This run uses the ASAP7 PDK with modified .lib files. The gates' delay, capacitance and power values were changed, so the results differ from those of the original ASAP7. The other PDK files (.lef, .gds, wire RC) are unchanged.

$ cat src/rtl/johnson_run_ctrl.sv
// Run/step controller for a 6-state Johnson counter with prescaled advance and wrap counting.
// Define JOHNSON_SEVEN_SEG_EN to build the seven-segment index decoder; otherwise Seven_Seg is blanked.
module johnson_run_ctrl #(
  parameter int DIV_W = 8,
  parameter int WC_W  = 8
) (
  input  logic             inClk,
  input  logic             rst,
  input  logic             start,
  input  logic             stop,
  input  logic             step,
  input  logic             dir,
  input  logic [DIV_W-1:0] div,
  output logic [2:0]       cntr,
  output logic [7:0]       Seven_Seg,
  output logic             busy,
  output logic             wrap,
  output logic [WC_W-1:0]  wrap_cnt
);

  typedef enum logic [1:0] {
    S_IDLE = 2'd0,
    S_STEP = 2'd1,
    S_RUN  = 2'd2
  } state_t;

  state_t            state_q, state_d;
  logic [DIV_W-1:0]  presc_q, presc_d;
  logic [2:0]        cntr_q, cntr_d;
  logic [2:0]        adv_val_s;
  logic              adv_s;
  logic              wrap_d;
  logic              busy_q;
  logic              wrap_q;
  logic [WC_W-1:0]   wrap_cnt_q;

  // Illegal codes 010/101 collapse to 000 on the next advance.
  function automatic logic [2:0] johnson_next(input logic [2:0] c, input logic rev);
    if ((c == 3'b010) || (c == 3'b101)) begin
      return 3'b000;
    end else if (rev) begin
      return {~c[0], c[2:1]};
    end else begin
      return {c[1:0], ~c[2]};
    end
  endfunction

  function automatic logic is_legal(input logic [2:0] c);
    return (c != 3'b010) && (c != 3'b101);
  endfunction

`ifdef JOHNSON_SEVEN_SEG_EN
  logic [7:0] seg_q;

  function automatic logic [7:0] seg_decode(input logic [2:0] c);
    case (c)
      3'b000:  return 8'hC0;
      3'b001:  return 8'hF9;
      3'b011:  return 8'hA4;
      3'b111:  return 8'hB0;
      3'b110:  return 8'h99;
      3'b100:  return 8'h92;
      default: return 8'hFF;
    endcase
  endfunction
`endif

  // Command FSM next state, prescaler and advance decision.
  always_comb begin
    state_d   = state_q;
    presc_d   = presc_q;
    adv_s     = 1'b0;
    case (state_q)
      S_IDLE: begin
        if (start) begin
          state_d = S_RUN;
          presc_d = {DIV_W{1'b0}};
        end else if (step) begin
          state_d = S_STEP;
        end else begin
          state_d = S_IDLE;
        end
      end
      S_STEP: begin
        adv_s   = 1'b1;
        state_d = S_IDLE;
      end
      S_RUN: begin
        if (stop) begin
          state_d = S_IDLE;
          presc_d = {DIV_W{1'b0}};
        end else if (presc_q >= div) begin
          adv_s   = 1'b1;
          presc_d = {DIV_W{1'b0}};
        end else begin
          presc_d = presc_q + DIV_W'(1);
        end
      end
      default: begin
        state_d = S_IDLE;
        presc_d = {DIV_W{1'b0}};
      end
    endcase
    adv_val_s = johnson_next(cntr_q, dir);
    if (adv_s) begin
      cntr_d = adv_val_s;
      wrap_d = is_legal(cntr_q) && (adv_val_s == 3'b000);
    end else begin
      cntr_d = cntr_q;
      wrap_d = 1'b0;
    end
  end

  // State and all registered outputs; busy/seg are taken from next-state values to stay aligned.
  always_ff @(posedge inClk) begin
    if (!rst) begin
      state_q    <= S_IDLE;
      presc_q    <= {DIV_W{1'b0}};
      cntr_q     <= 3'b000;
      busy_q     <= 1'b0;
      wrap_q     <= 1'b0;
      wrap_cnt_q <= {WC_W{1'b0}};
`ifdef JOHNSON_SEVEN_SEG_EN
      seg_q      <= 8'hC0;
`endif
    end else begin
      state_q    <= state_d;
      presc_q    <= presc_d;
      cntr_q     <= cntr_d;
      busy_q     <= (state_d == S_RUN);
      wrap_q     <= wrap_d;
      wrap_cnt_q <= wrap_d ? (wrap_cnt_q + WC_W'(1)) : wrap_cnt_q;
`ifdef JOHNSON_SEVEN_SEG_EN
      seg_q      <= seg_decode(cntr_d);
`endif
    end
  end

  assign cntr     = cntr_q;
  assign busy     = busy_q;
  assign wrap     = wrap_q;
  assign wrap_cnt = wrap_cnt_q;
`ifdef JOHNSON_SEVEN_SEG_EN
  assign Seven_Seg = seg_q;
`else
  assign Seven_Seg = 8'hFF;
`endif

endmodule

$ cat config.mk
export PLATFORM = asap7
export DESIGN_NAME = johnson_run_ctrl
export DESIGN_NICKNAME = d
export VERILOG_FILES = /design/src/rtl/johnson_run_ctrl.sv
export SDC_FILE = /design/constraint.sdc
export NUM_CORES = 1
export LEC_CHECK = 0
export ABC_CLOCK_PERIOD_IN_PS = 245
export BUFFER_PORTS_ARGS = -buffer_cell BUFx2_ASAP7_75t_R
export CORE_ASPECT_RATIO = 0.6
export CORE_MARGIN = 0.75
export CORE_UTILIZATION = 50
export CORNER = WC
export DETAILED_ROUTE_END_ITERATION = 7
export GPL_TIMING_DRIVEN = 0
export PLACE_DENSITY_LB_ADDON = 0.1
export REMOVE_ABC_BUFFERS = 1
export SYNTH_ARGS = -nofsm -noshare
export SYNTH_HDL_FRONTEND = slang
export SYNTH_SLANG_ARGS = --single-unit
export WC_NLDM_LIB_FILES = /design/modified/asap7sc7p5t_AO_RVT_SS_nldm_211120.lib /design/modified/asap7sc7p5t_INVBUF_RVT_SS_nldm_220122.lib /design/modified/asap7sc7p5t_OA_RVT_SS_nldm_211120.lib /design/modified/asap7sc7p5t_SIMPLE_RVT_SS_nldm_211120.lib /design/modified/asap7sc7p5t_SEQ_RVT_SS_nldm_220123.lib
$ cat constraint.sdc
# times in ps, capacitances in fF
create_clock -name inClk -period 245 [get_ports inClk]
set_clock_uncertainty 10 [all_clocks]
set_input_delay 12.25 -clock inClk [delete_from_list [all_inputs] [get_ports inClk]]
set_output_delay 12.25 -clock inClk [all_outputs]
set_load 5 [all_outputs]
$ cat asap7_excerpts/config.mk
# From asap7/config.mk (excerpt)
# A value set with ?= is a default, which the design's own settings replace.
export DONT_USE_CELLS          = *x1p*_ASAP7* *xp*_ASAP7*
export DONT_USE_CELLS          += SDF* ICG*
export IO_PLACER_H             ?= M4
export IO_PLACER_V             ?= M5
export MIN_ROUTING_LAYER       ?= M2
export MIN_CLK_ROUTING_LAYER   ?= M4
export MAX_ROUTING_LAYER       ?= M7
$ cat asap7_excerpts/tech.lef
# From asap7/lef/asap7_tech_1x_201209.lef (excerpt)
LAYER M1
  TYPE ROUTING ;
  DIRECTION VERTICAL ;
  PITCH 0.036 ;
  WIDTH 0.018 ;
END M1
LAYER M2
  TYPE ROUTING ;
  DIRECTION HORIZONTAL ;
  WIDTH 0.018 ;
  PITCH 0.045 0.036 ;
END M2
LAYER M3
  TYPE ROUTING ;
  DIRECTION VERTICAL ;
  PITCH 0.036 ;
  WIDTH 0.018 ;
END M3
LAYER M4
  TYPE ROUTING ;
  DIRECTION HORIZONTAL ;
  PITCH 0.048 ;
  WIDTH 0.024 ;
END M4
LAYER M5
  TYPE ROUTING ;
  DIRECTION VERTICAL ;
  PITCH 0.048 ;
  WIDTH 0.024 ;
END M5
LAYER M6
  TYPE ROUTING ;
  DIRECTION HORIZONTAL ;
  PITCH 0.064 ;
  WIDTH 0.032 ;
END M6
LAYER M7
  TYPE ROUTING ;
  DIRECTION VERTICAL ;
  PITCH 0.064 ;
  WIDTH 0.032 ;
  TYPE ROUTING ;
  DIRECTION VERTICAL ;
END M7
# From asap7/lef/asap7sc7p5t_28_R_1x_220121a.lef (excerpt)
SITE asap7sc7p5t
  CLASS CORE ;
  SIZE 0.054 BY 0.270 ;
END asap7sc7p5t
$ cat asap7_excerpts/setRC.tcl
# From asap7/setRC.tcl (excerpt)
# Resistance in kohm and capacitance in fF, per um of wire. Final timing uses extracted values instead.
set_layer_rc -layer M2 -resistance 4.62311E-02 -capacitance 1.84542E-01
set_layer_rc -layer M3 -resistance 3.63251E-02 -capacitance 1.53955E-01
set_layer_rc -layer M4 -resistance 2.03083E-02 -capacitance 1.89434E-01
set_layer_rc -layer M5 -resistance 1.93005E-02 -capacitance 1.71593E-01
set_layer_rc -layer M6 -resistance 1.18619E-02 -capacitance 1.76146E-01
set_layer_rc -layer M7 -resistance 1.25311E-02 -capacitance 1.47030E-01
set_wire_rc -signal -resistance 3.23151E-02 -capacitance 1.73323E-01
set_wire_rc -clock -resistance 5.13971E-02 -capacitance 1.44549E-01
$ cat asap7_excerpts/modified/cells.lib
/* modified .lib (not the original values) */
/* Excerpt of the modified library that the flow read. It holds, for a selection of cell families,
   the type with the most total area after synthesis of run 1. It also covers part of the worst
   setup path after layout of run 1. Delay tables are given for some arcs of that path, cut to the
   rows and columns near its slews and loads. Of an arc's conditions, only those that set its delay
   on the path are kept. The other tables are samples, cut to their first index points. All files
   have the units and conditions of the first. Other cells, attributes and tables are omitted. */
/* /design/modified/asap7sc7p5t_AO_RVT_SS_nldm_211120.lib (modified) */
library (asap7sc7p5t_AO_RVT_SS_nldm_211120) {
  delay_model : table_lookup;
  capacitive_load_unit (1,ff);
  leakage_power_unit : "1pW";
  time_unit : "1ps";
  voltage_unit : "1V";
  nom_voltage : 0.63;
  lu_table_template (delay_template_7x7_x1) {
    variable_1 : input_net_transition;
    variable_2 : total_output_net_capacitance;
  }
  power_lut_template (power_template_7x7_x1) {
    variable_1 : input_transition_time;
    variable_2 : total_output_net_capacitance;
  }
  cell (AO21x2_ASAP7_75t_R) {
    area : 0.10206;
    pin (Y) {
      direction : output;
      function : "(A1 * A2) + (B)";
      timing () {
        related_pin : "B";
        timing_sense : positive_unate;
        timing_type : combinational;
        when : "(!A1 * A2)";
        cell_rise (delay_template_7x7_x1) {
          index_1 ("10, 20");
          index_2 ("1.44, 2.88");
          values ( \
            "11.7842, 14.3024", \
            "13.5616, 16.0927" \
          );
        }
      }
    }
    pin (A1) {
      direction : input;
      capacitance : 0.489205;
      rise_capacitance : 0.489205;
      fall_capacitance : 0.482623;
    }
    pin (A2) {
      direction : input;
      capacitance : 0.503202;
      rise_capacitance : 0.503202;
      fall_capacitance : 0.503103;
    }
    pin (B) {
      direction : input;
      capacitance : 0.503774;
      rise_capacitance : 0.500207;
      fall_capacitance : 0.503774;
    }
  }
  cell (AO31x2_ASAP7_75t_R) {
    area : 0.23328;
    leakage_power () {
      value : 6468.4;
    }
    pin (Y) {
      direction : output;
      function : "(A1 * A2 * A3) + (B)";
      internal_power () {
        related_pin : "B";
        when : "(!A1 * !A2 * !A3)";
        rise_power (power_template_7x7_x1) {
          index_1 ("5, 10, 20");
          index_2 ("1.44, 2.88");
          values ( \
            "0.107514, 0.112913", \
            "0.102564, 0.108152", \
            "0.0967239, 0.101426" \
          );
        }
      }
    }
    pin (A1) {
      direction : input;
      capacitance : 0.973607;
      rise_capacitance : 0.965418;
      fall_capacitance : 0.973607;
    }
    pin (A2) {
      direction : input;
      capacitance : 0.9046;
      rise_capacitance : 0.9046;
      fall_capacitance : 0.902373;
    }
    pin (A3) {
      direction : input;
      capacitance : 0.895738;
      rise_capacitance : 0.895738;
      fall_capacitance : 0.891344;
    }
    pin (B) {
      direction : input;
      capacitance : 0.816259;
      rise_capacitance : 0.816259;
      fall_capacitance : 0.81586;
    }
  }
}
/* /design/modified/asap7sc7p5t_INVBUF_RVT_SS_nldm_220122.lib (modified) */
library (asap7sc7p5t_INVBUF_RVT_SS_nldm_211120) {
  lu_table_template (delay_template_7x7_x1) {
    variable_1 : input_net_transition;
    variable_2 : total_output_net_capacitance;
  }
  cell (BUFx2_ASAP7_75t_R) {
    area : 0.0729;
    leakage_power () {
      value : 3092.88;
    }
    pin (Y) {
      direction : output;
      function : "A";
      timing () {
        related_pin : "A";
        timing_sense : positive_unate;
        timing_type : combinational;
        cell_rise (delay_template_7x7_x1) {
          index_1 ("5, 10");
          index_2 ("1.44, 2.88, 5.76");
          values ( \
            "15.8646, 19.3081, 25.5875", \
            "17.0977, 20.5566, 26.7714" \
          );
        }
      }
    }
    pin (A) {
      direction : input;
      capacitance : 0.52676;
      rise_capacitance : 0.52676;
      fall_capacitance : 0.52663;
    }
  }
  cell (INVx1_ASAP7_75t_R) {
    area : 0.04374;
    leakage_power () {
      value : 1407.24;
    }
    pin (Y) {
      direction : output;
      function : "!A";
      timing () {
        related_pin : "A";
        timing_sense : negative_unate;
        timing_type : combinational;
        cell_rise (delay_template_7x7_x1) {
          index_1 ("5, 10");
          index_2 ("0.72, 1.44");
          values ( \
            "6.35906, 9.35891", \
            "7.49152, 10.5121" \
          );
        }
      }
    }
    pin (A) {
      direction : input;
      capacitance : 0.630855;
      rise_capacitance : 0.630855;
      fall_capacitance : 0.630142;
    }
  }
}
/* /design/modified/asap7sc7p5t_OA_RVT_SS_nldm_211120.lib (modified) */
library (asap7sc7p5t_OA_RVT_SS_nldm_211120) {
  lu_table_template (delay_template_7x7_x1) {
    variable_1 : input_net_transition;
    variable_2 : total_output_net_capacitance;
  }
  cell (OA211x2_ASAP7_75t_R) {
    area : 0.11664;
    leakage_power () {
      value : 3187.5;
    }
    pin (Y) {
      direction : output;
      function : "(A1 * B * C) + (A2 * B * C)";
      timing () {
        related_pin : "A1";
        timing_sense : positive_unate;
        timing_type : combinational;
        cell_rise (delay_template_7x7_x1) {
          index_1 ("5, 10");
          index_2 ("1.44, 2.88, 5.76");
          values ( \
            "20.8086, 24.3971, 30.4039", \
            "21.5718, 25.1514, 31.1655" \
          );
        }
      }
    }
    pin (A1) {
      direction : input;
      capacitance : 0.461568;
      rise_capacitance : 0.459055;
      fall_capacitance : 0.461568;
    }
    pin (A2) {
      direction : input;
      capacitance : 0.491031;
      rise_capacitance : 0.491031;
      fall_capacitance : 0.490572;
    }
    pin (B) {
      direction : input;
      capacitance : 0.372241;
      rise_capacitance : 0.372241;
      fall_capacitance : 0.367134;
    }
    pin (C) {
      direction : input;
      capacitance : 0.382659;
      rise_capacitance : 0.382659;
      fall_capacitance : 0.375634;
    }
  }
}
/* /design/modified/asap7sc7p5t_SIMPLE_RVT_SS_nldm_211120.lib (modified) */
library (asap7sc7p5t_SIMPLE_RVT_SS_nldm_211120) {
  lu_table_template (delay_template_7x7_x1) {
    variable_1 : input_net_transition;
    variable_2 : total_output_net_capacitance;
  }
  power_lut_template (power_template_7x7_x1) {
    variable_1 : input_transition_time;
    variable_2 : total_output_net_capacitance;
  }
  cell (AND2x2_ASAP7_75t_R) {
    area : 0.08748;
    leakage_power () {
      value : 2461.72;
    }
    pin (Y) {
      direction : output;
      function : "(A * B)";
    }
    pin (A) {
      direction : input;
      capacitance : 0.474346;
      rise_capacitance : 0.474346;
      fall_capacitance : 0.463383;
    }
    pin (B) {
      direction : input;
      capacitance : 0.519811;
      rise_capacitance : 0.519281;
      fall_capacitance : 0.519811;
    }
  }
  cell (AND5x2_ASAP7_75t_R) {
    area : 0.2916;
    pin (Y) {
      direction : output;
      function : "(A * B * C * D * E)";
      timing () {
        related_pin : "D";
        timing_sense : positive_unate;
        timing_type : combinational;
        cell_rise (delay_template_7x7_x1) {
          index_1 ("10, 20, 40");
          index_2 ("5.76, 11.52");
          values ( \
            "64.0187, 81.8144", \
            "66.282, 84.04", \
            "69.9818, 87.7802" \
          );
        }
      }
    }
    pin (A) {
      direction : input;
      capacitance : 0.986663;
      rise_capacitance : 0.983924;
      fall_capacitance : 0.986663;
    }
    pin (B) {
      direction : input;
      capacitance : 0.938209;
      rise_capacitance : 0.938209;
      fall_capacitance : 0.905481;
    }
    pin (C) {
      direction : input;
      capacitance : 0.967054;
      rise_capacitance : 0.967054;
      fall_capacitance : 0.933651;
    }
    pin (D) {
      direction : input;
      capacitance : 0.934904;
      rise_capacitance : 0.934904;
      fall_capacitance : 0.89375;
    }
    pin (E) {
      direction : input;
      capacitance : 0.920154;
      rise_capacitance : 0.920154;
      fall_capacitance : 0.880007;
    }
  }
  cell (MAJx2_ASAP7_75t_R) {
    area : 0.13122;
    leakage_power () {
      value : 2905.9;
    }
    pin (Y) {
      direction : output;
      function : "(A * B) + (A * C) + (B * C)";
      timing () {
        related_pin : "A";
        timing_sense : positive_unate;
        timing_type : combinational;
        cell_rise (delay_template_7x7_x1) {
          index_1 ("5, 10, 20");
          index_2 ("1.44, 2.88, 5.76");
          values ( \
            "20.6115, 24.4397, 31.069", \
            "21.603, 25.4205, 32.0579", \
            "23.6811, 27.4903, 34.115" \
          );
        }
      }
    }
    pin (A) {
      direction : input;
      capacitance : 0.711526;
      rise_capacitance : 0.71116;
      fall_capacitance : 0.711526;
    }
    pin (B) {
      direction : input;
      capacitance : 1.33917;
      rise_capacitance : 1.32842;
      fall_capacitance : 1.33917;
    }
    pin (C) {
      direction : input;
      capacitance : 1.12975;
      rise_capacitance : 1.12975;
      fall_capacitance : 1.12757;
    }
  }
  cell (NAND2x1_ASAP7_75t_R) {
    area : 0.08748;
    leakage_power () {
      value : 999.502;
    }
    pin (Y) {
      direction : output;
      function : "(!A) + (!B)";
      timing () {
        related_pin : "A";
        timing_sense : negative_unate;
        timing_type : combinational;
        cell_rise (delay_template_7x7_x1) {
          index_1 ("5, 10, 20");
          index_2 ("0.72, 1.44");
          values ( \
            "8.45387, 11.1345", \
            "9.38246, 12.0861", \
            "11.3804, 14.0676" \
          );
        }
      }
      internal_power () {
        related_pin : "B";
        rise_power (power_template_7x7_x1) {
          index_1 ("5, 10, 20");
          index_2 ("0.72, 1.44, 2.88");
          values ( \
            "0.145544, 0.150096, 0.153408", \
            "0.139566, 0.145267, 0.149215", \
            "0.134925, 0.138, 0.143755" \
          );
        }
      }
    }
    pin (A) {
      direction : input;
      capacitance : 0.878654;
      rise_capacitance : 0.878654;
      fall_capacitance : 0.847799;
    }
    pin (B) {
      direction : input;
      capacitance : 0.878222;
      rise_capacitance : 0.878134;
      fall_capacitance : 0.878222;
    }
  }
  cell (NOR2x1_ASAP7_75t_R) {
    area : 0.08748;
    leakage_power () {
      value : 1406.63;
    }
    pin (Y) {
      direction : output;
      function : "(!A * !B)";
    }
    pin (A) {
      direction : input;
      capacitance : 1.09064;
      rise_capacitance : 1.05919;
      fall_capacitance : 1.09064;
    }
    pin (B) {
      direction : input;
      capacitance : 1.10856;
      rise_capacitance : 1.10856;
      fall_capacitance : 1.10656;
    }
  }
  cell (NOR2x2_ASAP7_75t_R) {
    area : 0.1458;
    pin (Y) {
      direction : output;
      function : "(!A * !B)";
      timing () {
        related_pin : "A";
        timing_sense : negative_unate;
        timing_type : combinational;
        cell_rise (delay_template_7x7_x1) {
          index_1 ("20, 40");
          index_2 ("1.44, 2.88");
          values ( \
            "17.1001, 21.5517", \
            "20.6142, 25.8728" \
          );
        }
      }
    }
    pin (A) {
      direction : input;
      capacitance : 2.09975;
      rise_capacitance : 2.03991;
      fall_capacitance : 2.09975;
    }
    pin (B) {
      direction : input;
      capacitance : 2.23558;
      rise_capacitance : 2.23558;
      fall_capacitance : 2.23265;
    }
  }
  cell (OR3x2_ASAP7_75t_R) {
    area : 0.10206;
    pin (Y) {
      direction : output;
      function : "(A) + (B) + (C)";
      timing () {
        related_pin : "B";
        timing_sense : positive_unate;
        timing_type : combinational;
        cell_fall (delay_template_7x7_x1) {
          index_1 ("5, 10");
          index_2 ("2.88, 5.76");
          values ( \
            "36.8761, 43.1459", \
            "37.5995, 43.8997" \
          );
        }
      }
    }
    pin (A) {
      direction : input;
      capacitance : 0.522253;
      rise_capacitance : 0.522253;
      fall_capacitance : 0.521339;
    }
    pin (B) {
      direction : input;
      capacitance : 0.483322;
      rise_capacitance : 0.476541;
      fall_capacitance : 0.483322;
    }
    pin (C) {
      direction : input;
      capacitance : 0.511381;
      rise_capacitance : 0.503331;
      fall_capacitance : 0.511381;
    }
  }
  cell (OR4x1_ASAP7_75t_R) {
    area : 0.10206;
    leakage_power () {
      value : 1848.98;
    }
    pin (Y) {
      direction : output;
      function : "(A) + (B) + (C) + (D)";
    }
    pin (A) {
      direction : input;
      capacitance : 0.526289;
      rise_capacitance : 0.526289;
      fall_capacitance : 0.523612;
    }
    pin (B) {
      direction : input;
      capacitance : 0.484386;
      rise_capacitance : 0.478307;
      fall_capacitance : 0.484386;
    }
    pin (C) {
      direction : input;
      capacitance : 0.48056;
      rise_capacitance : 0.47305;
      fall_capacitance : 0.48056;
    }
    pin (D) {
      direction : input;
      capacitance : 0.498699;
      rise_capacitance : 0.489526;
      fall_capacitance : 0.498699;
    }
  }
  cell (TIEHIx1_ASAP7_75t_R) {
    area : 0.04374;
    leakage_power () {
      value : 2.2119;
    }
    pin (H) {
      direction : output;
      function : "1";
    }
  }
  cell (XNOR2x1_ASAP7_75t_R) {
    area : 0.17496;
    leakage_power () {
      value : 3855.41;
    }
    pin (Y) {
      direction : output;
      function : "(A * B) + (!A * !B)";
      timing () {
        related_pin : "A";
        timing_sense : positive_unate;
        timing_type : combinational;
        when : "B";
        cell_rise (delay_template_7x7_x1) {
          index_1 ("5, 10, 20");
          index_2 ("0.72, 1.44");
          values ( \
            "16.4516, 18.4339", \
            "17.2879, 19.2241", \
            "19.289, 21.1538" \
          );
        }
      }
    }
    pin (A) {
      direction : input;
      capacitance : 1.29558;
      rise_capacitance : 1.28447;
      fall_capacitance : 1.29558;
    }
    pin (B) {
      direction : input;
      capacitance : 1.30379;
      rise_capacitance : 1.29843;
      fall_capacitance : 1.30379;
    }
  }
}
/* /design/modified/asap7sc7p5t_SEQ_RVT_SS_nldm_220123.lib (modified) */
library (asap7sc7p5t_SEQ_RVT_SS_nldm_220123) {
  lu_table_template (delay_template_7x7) {
    variable_1 : input_net_transition;
    variable_2 : total_output_net_capacitance;
  }
  power_lut_template (passive_power_template_7x1) {
    variable_1 : input_transition_time;
  }
  cell (DFFHQNx1_ASAP7_75t_R) {
    area : 0.2916;
    leakage_power () {
      value : 4690.88;
    }
    pin (QN) {
      direction : output;
      function : "IQN";
      timing () {
        related_pin : "CLK";
        timing_sense : non_unate;
        timing_type : rising_edge;
        cell_fall (delay_template_7x7) {
          index_1 ("40, 80, 160");
          index_2 ("1.44, 2.88, 5.76");
          values ( \
            "44.7533, 51.2955, 60.8235", \
            "50.0685, 56.608, 66.135", \
            "57.51, 64.0675, 73.595" \
          );
        }
      }
    }
    pin (CLK) {
      direction : input;
      capacitance : 0.473436;
      rise_capacitance : 0.473361;
      fall_capacitance : 0.473436;
      internal_power () {
        when : "(!D * !QN)";
        fall_power (passive_power_template_7x1) {
          index_1 ("5, 10, 20");
          values ( \
            "0.379094, 0.377327, 0.373886" \
          );
        }
      }
    }
    pin (D) {
      direction : input;
      capacitance : 0.55621;
      rise_capacitance : 0.55621;
      fall_capacitance : 0.549776;
    }
    ff (IQN,IQNN) {
      clocked_on : "CLK";
      next_state : "!D";
    }
  }
}
(results with the modified .lib)
==> Cells and area after synthesis of run 1, for the excerpt's cell types <==
{ "synth_cell_usage": {"columns": ["cell", "n", "total_area_um2"], "rows": [
  ["DFFHQNx1", 22, 6.415],
  ["AO31x2", 5, 1.166],
  ["NAND2x1", 11, 0.962],
  ["BUFx2", 13, 0.948],
  ["OA211x2", 8, 0.933],
  ["AND2x2", 10, 0.875],
  ["INVx1", 20, 0.875],
  ["OR4x1", 6, 0.612],
  ["XNOR2x1", 2, 0.350],
  ["AND5x2", 1, 0.292],
  ["MAJx2", 2, 0.262],
  ["NOR2x1", 3, 0.262],
  ["NOR2x2", 1, 0.146],
  ["AO21x2", 1, 0.102],
  ["OR3x2", 1, 0.102],
  ["TIEHIx1", 1, 0.044],
  ["types not in the excerpt (22)", 63, 6.692],
  ["all cells", 170, 21.039]
]} }

==> Cell delays on the worst setup path of the routed design of run 1 <==
With extracted wires. A load is pins plus wire; the timer also models wire resistance, so a delay can differ from the table's value at that load.
{ "layout_launch": {"path_kind": "flip-flop to flip-flop", "launch_clock_arrival_ps": 47.4} }
{ "layout_path_arcs": {"columns": ["cell", "arc", "edges", "wire_delay_in_ps", "input_transition_ps", "load_cap_fF", "cell_delay_ps", "t_out_ps"], "rows": [
  ["DFFHQNx1", "CLK -> QN", "rise -> fall", 0.0, 42.7, 1.66, 46.0, 93.4],
  ["AND2x4", "A -> Y", "fall -> fall", 0.1, 21.4, 0.57, 26.3, 119.8],
  ["OR3x2", "B -> Y", "fall -> fall", 0.0, 8.2, 3.27, 38.1, 158.0],
  ["NOR2x2", "A -> Y", "fall -> rise", 0.3, 20.6, 2.52, 20.5, 178.7],
  ["AO221x2", "B1 -> Y", "rise -> rise", 0.2, 24.3, 8.02, 34.2, 213.2],
  ["AND5x2", "D -> Y", "rise -> rise", 1.6, 36.2, 0.55, 53.2, 268.0],
  ["AO21x2", "B -> Y", "rise -> rise", 0.0, 17.0, 0.72, 11.7, 279.7]
]} }
{ "layout_path_end": {"arrival_time_ps": 279.8, "t_required_ps": 272.9, "slack_ps": -6.9} }

(results with the modified .lib)
==> results.sh, run 1 <==
export IMPL_final_max_slew_violation_count=0
export IMPL_cts_max_path_buffers=2
export IMPL_ir_drop_mv=2.12
export IMPL_hpwl_um=291
export IMPL_drive_gt1_share_pct=50.7
export IMPL_instances_no_fill=249
export IMPL_clock_latency_ps=48
export IMPL_gp_congestion=0.598
export IMPL_clk_pin_slew_ps=43
export IMPL_syn_instance_count=170
export IMPL_firstDrtPassIters=3
export IMPL_cts_root_buf="BUFx2"
export IMPL_vias=1609
export IMPL_layout_common_cells="50 x BUFx2, 22 x DFFHQNx1, 20 x INVx1"
export IMPL_placed_cell_area_um2=23.0
export IMPL_yosysWarnings=1
export IMPL_netlist_area_leader_share_pct=30.5
export IMPL_routedWlPerCell_um=1.63
export IMPL_critPathTopFamily="simple AND/OR/NAND/NOR gates"
export IMPL_num_antenna_cells=0
export IMPL_cp_max_fo=8
export IMPL_ioPinCount=35
export IMPL_fin_hold_ws_ps=0.500
export IMPL_portBuffers=26
export IMPL_area_growth_pct=19.3
export IMPL_fin_ws_ps=-6.91
export IMPL_final_setup_viol_count=4
export IMPL_crit_path_max_incr_delay_ps=53
export IMPL_crit_path_start_kind="flip-flop"
export IMPL_place_inst=223
export IMPL_wl_um=407
export IMPL_initial_core_util_pct=52.1
export IMPL_hold_class="in -> reg"
export IMPL_post_route_period_util_pct=103
export IMPL_vias_per_cell=6.46
export IMPL_avgSynthCellArea_um2=0.124
export IMPL_post_route_drc_count=0
export IMPL_slowest_stage="AND5x2"
export IMPL_grt_util_all_layers_pct=7.77
export IMPL_grt_first_pass_wirelength_um=652
export IMPL_post_route_min_period_ps=252
export IMPL_cts_tree="done"
export IMPL_crit_path_cell_trace="AND2x4 -> OR3x2 -> NOR2x2 -> AO221x2 -> AND5x2 -> AO21x2"
export IMPL_crit_required_ps=273
export IMPL_nNetsFinal=228
export IMPL_fp_row_count=18
export IMPL_fp_dieH_um=6.52
export IMPL_hold_viol_final=0
export IMPL_synth_cell_types=38
export IMPL_outcome="finished with violations"
export IMPL_synth_top_area_cell="DFFHQNx1"
export IMPL_max_slew_margin_pct=84.1
export IMPL_die_area_um2=64.4
export IMPL_rsz0062_at_grt="yes"
export IMPL_crit_buf_inv=0
export IMPL_grt_max_degree=14
export IMPL_final_common_cell="BUFx2"
export IMPL_fin_area_um2=25.1
export IMPL_ys_top_cells_by_area="DFFHQNx1 30%, AO31x2 5.5%, NAND2x1 4.6%"
export IMPL_dr_first_iter_drc_count=9
export IMPL_fin_total_pwr_w=0.000145
export IMPL_numCtsBuffers=3
export IMPL_grt_ovfl_total=0
export IMPL_worst_pin_slew_ps=50.8
export IMPL_worstPathArrival_ps=280
export IMPL_max_cap_violations=0
export IMPL_dr_wl_m3_um=176
export IMPL_drt_m2_wl_um=172
export IMPL_endpoint_kind="flip-flop"
export IMPL_max_freq_ghz=3.97
export IMPL_violations="negative setup slack"
export IMPL_die_w_um=9.87
export IMPL_cts_sinks=22
export IMPL_p_leak_nw=491
export IMPL_htree_levels=1
export IMPL_antenna_left=0
export IMPL_top_layer_used="M5"
export IMPL_synth_area_um2=21.0
export IMPL_synth_seq_cells=22
export IMPL_wl_m4_um=49
export IMPL_utilization_pct=62.1
export IMPL_core_um2=40.4
export IMPL_critical_path_class="reg -> reg"
export IMPL_first_global_vias=1533
export IMPL_ys_seq_area_share_pct=30.5
export IMPL_powerDensity_nw_per_um2=5790
[where the power goes]
part	total, W	leakage, nW	internal [W]	switching [W]
Clock	0.0000392	6.75	0.0000108	0.0000284
Combinational	0.0000326	401	0.0000139	0.0000183
Sequential	0.0000736	83.5	0.0000718	0.00000177
Total	0.000145	491	0.0000965	0.0000484
[worst paths after layout]
check,from,to,cells after the start,slack (ps)
worst max-delay path,presc_q[5],wrap_cnt[1],6,-7
worst min-delay path,rst,cntr[1],2,0.5
worst max register to register,presc_q[5],wrap_cnt[1],6,-7
worst min register to register,presc_q[3],presc_q[3],2,47
[synthesized netlist by cell type, drive strengths merged]
cell type	instances
OR2	4
NOR2	4
XOR2	2
TIEHI	1
OR3	7
MAJ	2
OR5	1
AO22	1
AO31	5
BUF	16
AOI211	1
XNOR2	2
AO21	6
AO221	4
AND3	14
AND4	3
AND2	11
OAI22	2
OAI21	3
AND5	2
NAND2	11
OA211	8
OA22	2
OR4	6
INV	23
AOI21	1
DFFHQN	22
OA21	5
AO32	1
[flip-flops by register name, summed over array words and instances (netlist names)]
signal / flops
state_q: 1
wrap: 1
wrap_cnt: 8
cntr: 3
presc_q: 8
busy: 1
[per-layer routing]
metal  vias to the layer above  GRT usage, %
M2                         835          18.1
M1                         663             -
M7                           -             0
M3                          96          14.8
M5                           0          1.31
M4                          15          3.47
M6                           0             0
[cell families after synthesis]
kind of cell / count (synthesis) / synth area share (%)
DFF: 22 / 30.5
AOI/OAI and AO/OA: 39 / 24.7
adders and majority gates: 2 / 1.25
xor gates and xnor gates: 4 / 3.19
buffers and inverters: 39 / 11.0
and+or+nand+nor: 63 / 29.1
other: 1 / 0.208
[final cells by class]
| class | count | area (µm²) |
|---|---|---|
| clock buffers | 3 | 0.219 |
| clock inverters | 1 | 0.0729 |
| fillers | 244 | 15.3 |
| inverters | 23 | 1.05 |
| multi-input cells | 108 | 12.4 |
| flip-flops and latches | 22 | 6.42 |
| well taps | 36 | 1.05 |
| tie cells | 8 | 0.350 |
| repair buffers | 48 | 3.51 |
[metrics by stage]
stage	worst slack [ps]	TNS [ps]
floorplan	-23.0	-218
global placement	-34.9	-390
detailed placement	-37.6	-453
CTS	-8.38	-8.38
global route	-10.6	-55.5
finish	-6.91	-12.5
[timing repair]
item / in CTS / in global routing
setup buffers: 6 / 7
hold endpoints to repair: 7 / 0
pin swaps: 2 / 7
hold buffers: 9 / 0
gates cloned: 0 / 0
gates resized for setup: 4 / 1
endpoints found under the setup margin: 17 / 15
No activity file was read; power rests on OpenSTA's default activity.
==> inputs of run 2 (changes only) <==
- CORE_ASPECT_RATIO: 0.6 -> 1.4
(results with the modified .lib)
==> results.sh, run 2 (synthesized netlist as in run 1, its figures left out) <==
export IMPL_post_route_period_util_pct=98.4
export IMPL_fin_ws_ps=4.02
export IMPL_crit_required_ps=275
export IMPL_clk_pin_slew_ps=40
export IMPL_gp_congestion=0.503
export IMPL_cp_max_fo=5
export IMPL_wl_um=377
export IMPL_portBuffers=26
export IMPL_cts_sinks=22
export IMPL_grt_ovfl_total=0
export IMPL_rsz0062_at_grt="yes"
export IMPL_final_setup_viol_count=0
export IMPL_num_antenna_cells=0
export IMPL_vias=1587
export IMPL_first_global_vias=1595
export IMPL_powerDensity_nw_per_um2=5650
export IMPL_place_ws_ps=-38.6
export IMPL_p_leak_nw=516
export IMPL_hold_class="in -> reg"
export IMPL_core_um2=41.2
export IMPL_critical_path_class="reg -> reg"
export IMPL_ir_drop_mv=2.69
export IMPL_clock_latency_ps=46
export IMPL_die_w_um=6.98
export IMPL_final_max_slew_violation_count=0
export IMPL_instances_no_fill=271
export IMPL_crit_path_start_kind="flip-flop"
export IMPL_firstDrtPassIters=3
export IMPL_dr_first_iter_drc_count=21
export IMPL_fp_row_count=28
export IMPL_rr_startpoint="cntr[0]"
export IMPL_cts_root_buf="BUFx2"
export IMPL_cp_startpoint="cntr[0]"
export IMPL_drive_gt1_share_pct=51.6
export IMPL_nNetsFinal=230
export IMPL_max_freq_ghz=4.15
export IMPL_final_common_cell="BUFx2"
export IMPL_layout_common_cells="48 x BUFx2, 22 x DFFHQNx1, 20 x INVx1"
export IMPL_area_growth_pct=23.6
export IMPL_endpoint_kind="flip-flop"
export IMPL_cts_max_path_buffers=2
export IMPL_fin_hold_ws_ps=5.42
export IMPL_initial_core_util_pct=51.0
export IMPL_ioPinCount=35
export IMPL_worstHoldStart="dir"
export IMPL_vias_per_cell=5.86
export IMPL_grt_max_degree=19
export IMPL_fp_dieH_um=9.18
export IMPL_htree_levels=1
export IMPL_post_route_drc_count=0
export IMPL_worstPathArrival_ps=271
export IMPL_grt_first_pass_wirelength_um=649
export IMPL_max_slew_margin_pct=80.6
export IMPL_post_route_min_period_ps=241
export IMPL_routedWlPerCell_um=1.39
export IMPL_grt_util_all_layers_pct=7.52
export IMPL_numCtsBuffers=3
export IMPL_worst_pin_slew_ps=62.0
export IMPL_cts_tree="done"
export IMPL_antenna_left=0
export IMPL_die_area_um2=64.1
export IMPL_hpwl_um=279
export IMPL_hold_viol_final=0
export IMPL_outcome="finished, final reports clean"
export IMPL_max_cap_violations=0
export IMPL_place_inst=243
## run 2: worst max-delay path: stages, from the launching register on
cell and delay [ps]:
DFFHQNx1 53, INVx2 16, AND4x2 53, OA21x2 23
AND4x1 46, OA211x2 23, AO21x1 10
## run 2: path summary, 6_finish.rpt
path / to / slack [ps] / cells after the start
hold / removal: cntr[2] / 5 / 4
hold reg to reg: presc_q[3] / 48 / 2
setup reg to reg: wrap_cnt[5] / 4 / 6
setup / recovery: wrap_cnt[5] / 4 / 6
## run 2: repair_timing
| action | 4_1_cts | 5_1_grt |
|---|---|---|
| hold endpoints to repair | 6 | 0 |
| pin swaps | 3 | 12 |
| endpoints found under the setup margin | 17 | 13 |
| hold buffers | 7 | 0 |
| setup buffers | 12 | 5 |
| resized for setup | 4 | 2 |
## run 2: layout make-up
class	count	area, µm²
tie	8	0.350
timing repair buffer	50	3.78
inverter	23	1.05
sequential	22	6.42
multi-input combinational	108	12.4
tap	56	1.63
fill	246	15.2
clock buffer	4	0.335
## run 2: routing by layer
layer	vias to the layer above	global-route usage, %	wire length, µm
M7	-	0	0
M6	0	0	0
M4	26	1.56	20
M3	77	16.9	205
M2	818	13.9	130
M1	666	-	-
M5	0	3.58	21
## run 2: per-stage QoR
| step | cell area (µm²) | TNS, ps | power [W] | util [%] |
|---|---|---|---|---|
| after floorplan | 20.1 | -218 | 0.0000966 | - |
| after global placement | 23.6 | -368 | 0.000104 | 57.2 |
| after detailed placement | 23.6 | -397 | 0.000104 | 57.2 |
| after CTS | 25.6 | 0 | 0.000147 | 62.1 |
| after global routing | 26.0 | -1.68 | 0.000152 | 63.0 |
| final | 26.0 | 0 | 0.000147 | 63.0 |
## run 2: power breakdown
group	leakage (nW)	internal, W	switching, W
clock	7.73	0.0000146	0.0000271
sequential	83.5	0.0000718	0.00000170
combinational	424	0.0000135	0.0000176
==> inputs of run 3 (changes only) <==
- CTS_BUF_LIST: default -> BUFx4_ASAP7_75t_R
(results with the modified .lib)
==> results.sh, run 3 (synthesized netlist as in run 1, its figures left out) <==
export IMPL_antenna_left=0
export IMPL_routedWlPerCell_um=1.37
export IMPL_max_cap_violations=0
export IMPL_crit_required_ps=274
export IMPL_vias=1615
export IMPL_first_global_vias=1564
export IMPL_fp_dieH_um=9.18
export IMPL_crit_path_max_incr_delay_ps=43
export IMPL_max_freq_ghz=4.19
export IMPL_grt_ovfl_total=0
export IMPL_crit_buf_inv=1
export IMPL_area_growth_pct=24.5
export IMPL_critical_path_class="reg -> reg"
export IMPL_vias_per_cell=5.92
export IMPL_worst_pin_slew_ps=61.9
export IMPL_grt_max_degree=19
export IMPL_max_slew_margin_pct=80.7
export IMPL_setup_tns_final_ps=0
export IMPL_hold_viol_final=0
export IMPL_cts_max_path_buffers=2
export IMPL_post_route_period_util_pct=97.5
export IMPL_post_route_min_period_ps=239
export IMPL_num_antenna_cells=0
export IMPL_hold_class="in -> reg"
export IMPL_cts_root_buf="BUFx4"
export IMPL_clk_pin_slew_ps=25
export IMPL_p_int_w=0.000103
export IMPL_die_area_um2=64.1
export IMPL_fin_total_pwr_w=0.000150
export IMPL_hpwl_um=279
export IMPL_grt_util_all_layers_pct=7.36
export IMPL_numCtsBuffers=3
export IMPL_critPathTopFamily="simple AND/OR/NAND/NOR gates"
export IMPL_outcome="finished, final reports clean"
export IMPL_clockPowerShare_pct=29.7
export IMPL_p_seq_share_pct=49.6
export IMPL_htree_levels=1
export IMPL_n_fill_cell=245
export IMPL_firstDrtPassIters=2
export IMPL_worstPathArrival_ps=268
export IMPL_final_max_slew_violation_count=0
export IMPL_core_um2=41.2
export IMPL_grt_first_pass_wirelength_um=637
export IMPL_p_leak_nw=528
export IMPL_combPwrFrac_pct=20.7
export IMPL_endpoint_kind="flip-flop"
export IMPL_cts_tree="done"
export IMPL_nNetsFinal=232
export IMPL_cp_max_fo=4
export IMPL_crit_path_start_kind="flip-flop"
export IMPL_p_sw_w=0.0000467
export IMPL_crit_path_cell_trace="AND2x4 -> OR3x2 -> NOR2x2 -> AO221x2 -> BUFx6f -> AO31x2 -> AND3x2"
export IMPL_ioPinCount=35
export IMPL_final_common_cell="BUFx2"
export IMPL_dr_first_iter_drc_count=31
export IMPL_area_sequential_um2=6.42
export IMPL_wl_um=373
export IMPL_clock_latency_ps=49
export IMPL_portBuffers=26
export IMPL_final_setup_viol_count=0
export IMPL_post_route_drc_count=0
export IMPL_cts_sinks=22
export IMPL_layout_common_cells="48 x BUFx2, 22 x DFFHQNx1, 20 x INVx1"
export IMPL_multiInputGateArea_um2=12.4
export IMPL_powerDensity_nw_per_um2=5730
export IMPL_p_sw_share_pct=31.1
export IMPL_initial_core_util_pct=51.0
export IMPL_fin_hold_ws_ps=4.94
export IMPL_gp_congestion=0.503
export IMPL_die_w_um=6.98
export IMPL_ir_drop_mv=3.06
export IMPL_fp_row_count=28
export IMPL_slowest_stage="DFFHQNx1"
export IMPL_drive_gt1_share_pct=51.6
==> run 3: cell count changes in the layout (fill, tap and decap cells not counted) <==
| cell | before | now |
|---|---|---|
| AO32x1 | 0 | 1 |
| AO32x2 | 1 | 0 |
| BUFx3 | 4 | 2 |
| BUFx4 | 0 | 3 |
| BUFx4f | 1 | 0 |
| BUFx6f | 1 | 2 |
| INVx2 | 3 | 4 |
==> run 3: through the flow <==
step | area (µm²) | cells | util [%] | worst slack, ps
after floorplan | 20.1 | 161 | - | -23.0
after global placement | 23.6 | 243 | 57.2 | -36.5
after detailed placement | 23.6 | 243 | 57.2 | -38.6
after CTS | 25.3 | 261 | 61.3 | 0.956
after global routing | 26.2 | 273 | 63.5 | -0.0594
final | 26.2 | 273 | 63.5 | 6.19
==> run 3: area by class of cell <==
| class | count | share of cell area (%) |
|---|---|---|
| clock buffer | 3 | 1.17 |
| sequential | 22 | 24.5 |
| inverter | 23 | 4.01 |
| tap | 56 | 6.23 |
| tie | 8 | 1.34 |
| timing repair buffer | 52 | 15.1 |
| clock inverter | 1 | 0.223 |
| multi-input combinational | 108 | 47.4 |
==> run 3: worst reg2reg max path, delay by kind of cell, from the launching register on <==
| family | cells | stage delay [ps] |
|---|---|---|
| simple gates | 4 | 115 |
| compound gates | 2 | 42 |
| buf+inv | 1 | 18 |
| flops | 1 | 43 |
==> run 3: what timing repair did <==
item                                    CTS  global route
hold endpoints to repair                  3             0
hold buffers                              6             0
endpoints found under the setup margin   17            10
pin swaps                                 2             7
setup buffers                             8            12
gates resized for setup                   3             2
==> run 3: worst paths after layout <==
path,slack (ps),to,cells after the start,from
setup reg to reg,6,wrap_cnt[2],7,presc_q[5]
setup / recovery,6,wrap_cnt[2],7,presc_q[5]
hold reg to reg,48,presc_q[3],2,presc_q[3]
hold / removal,5,state_q[0],4,start
==> run 3: power by group through the flow <==
stage	Combinational (W)	Sequential [W]	Clock, W
after global routing	0.0000326	0.0000745	0.0000490
after floorplan	0.0000198	0.0000768	0
after detailed placement	0.0000267	0.0000771	0
final	0.0000311	0.0000744	0.0000446
after CTS	0.0000296	0.0000745	0.0000460
after global placement	0.0000266	0.0000770	0
==> run 3: per-layer routing <==
layer	wire (µm)	GRT usage (%)	up-vias
M1	-	-	670
M2	130	14.2	838
M3	200	16.2	82
M4	22	1.56	25
M5	20	3.39	0
M6	0	0	0
M7	0	0	-
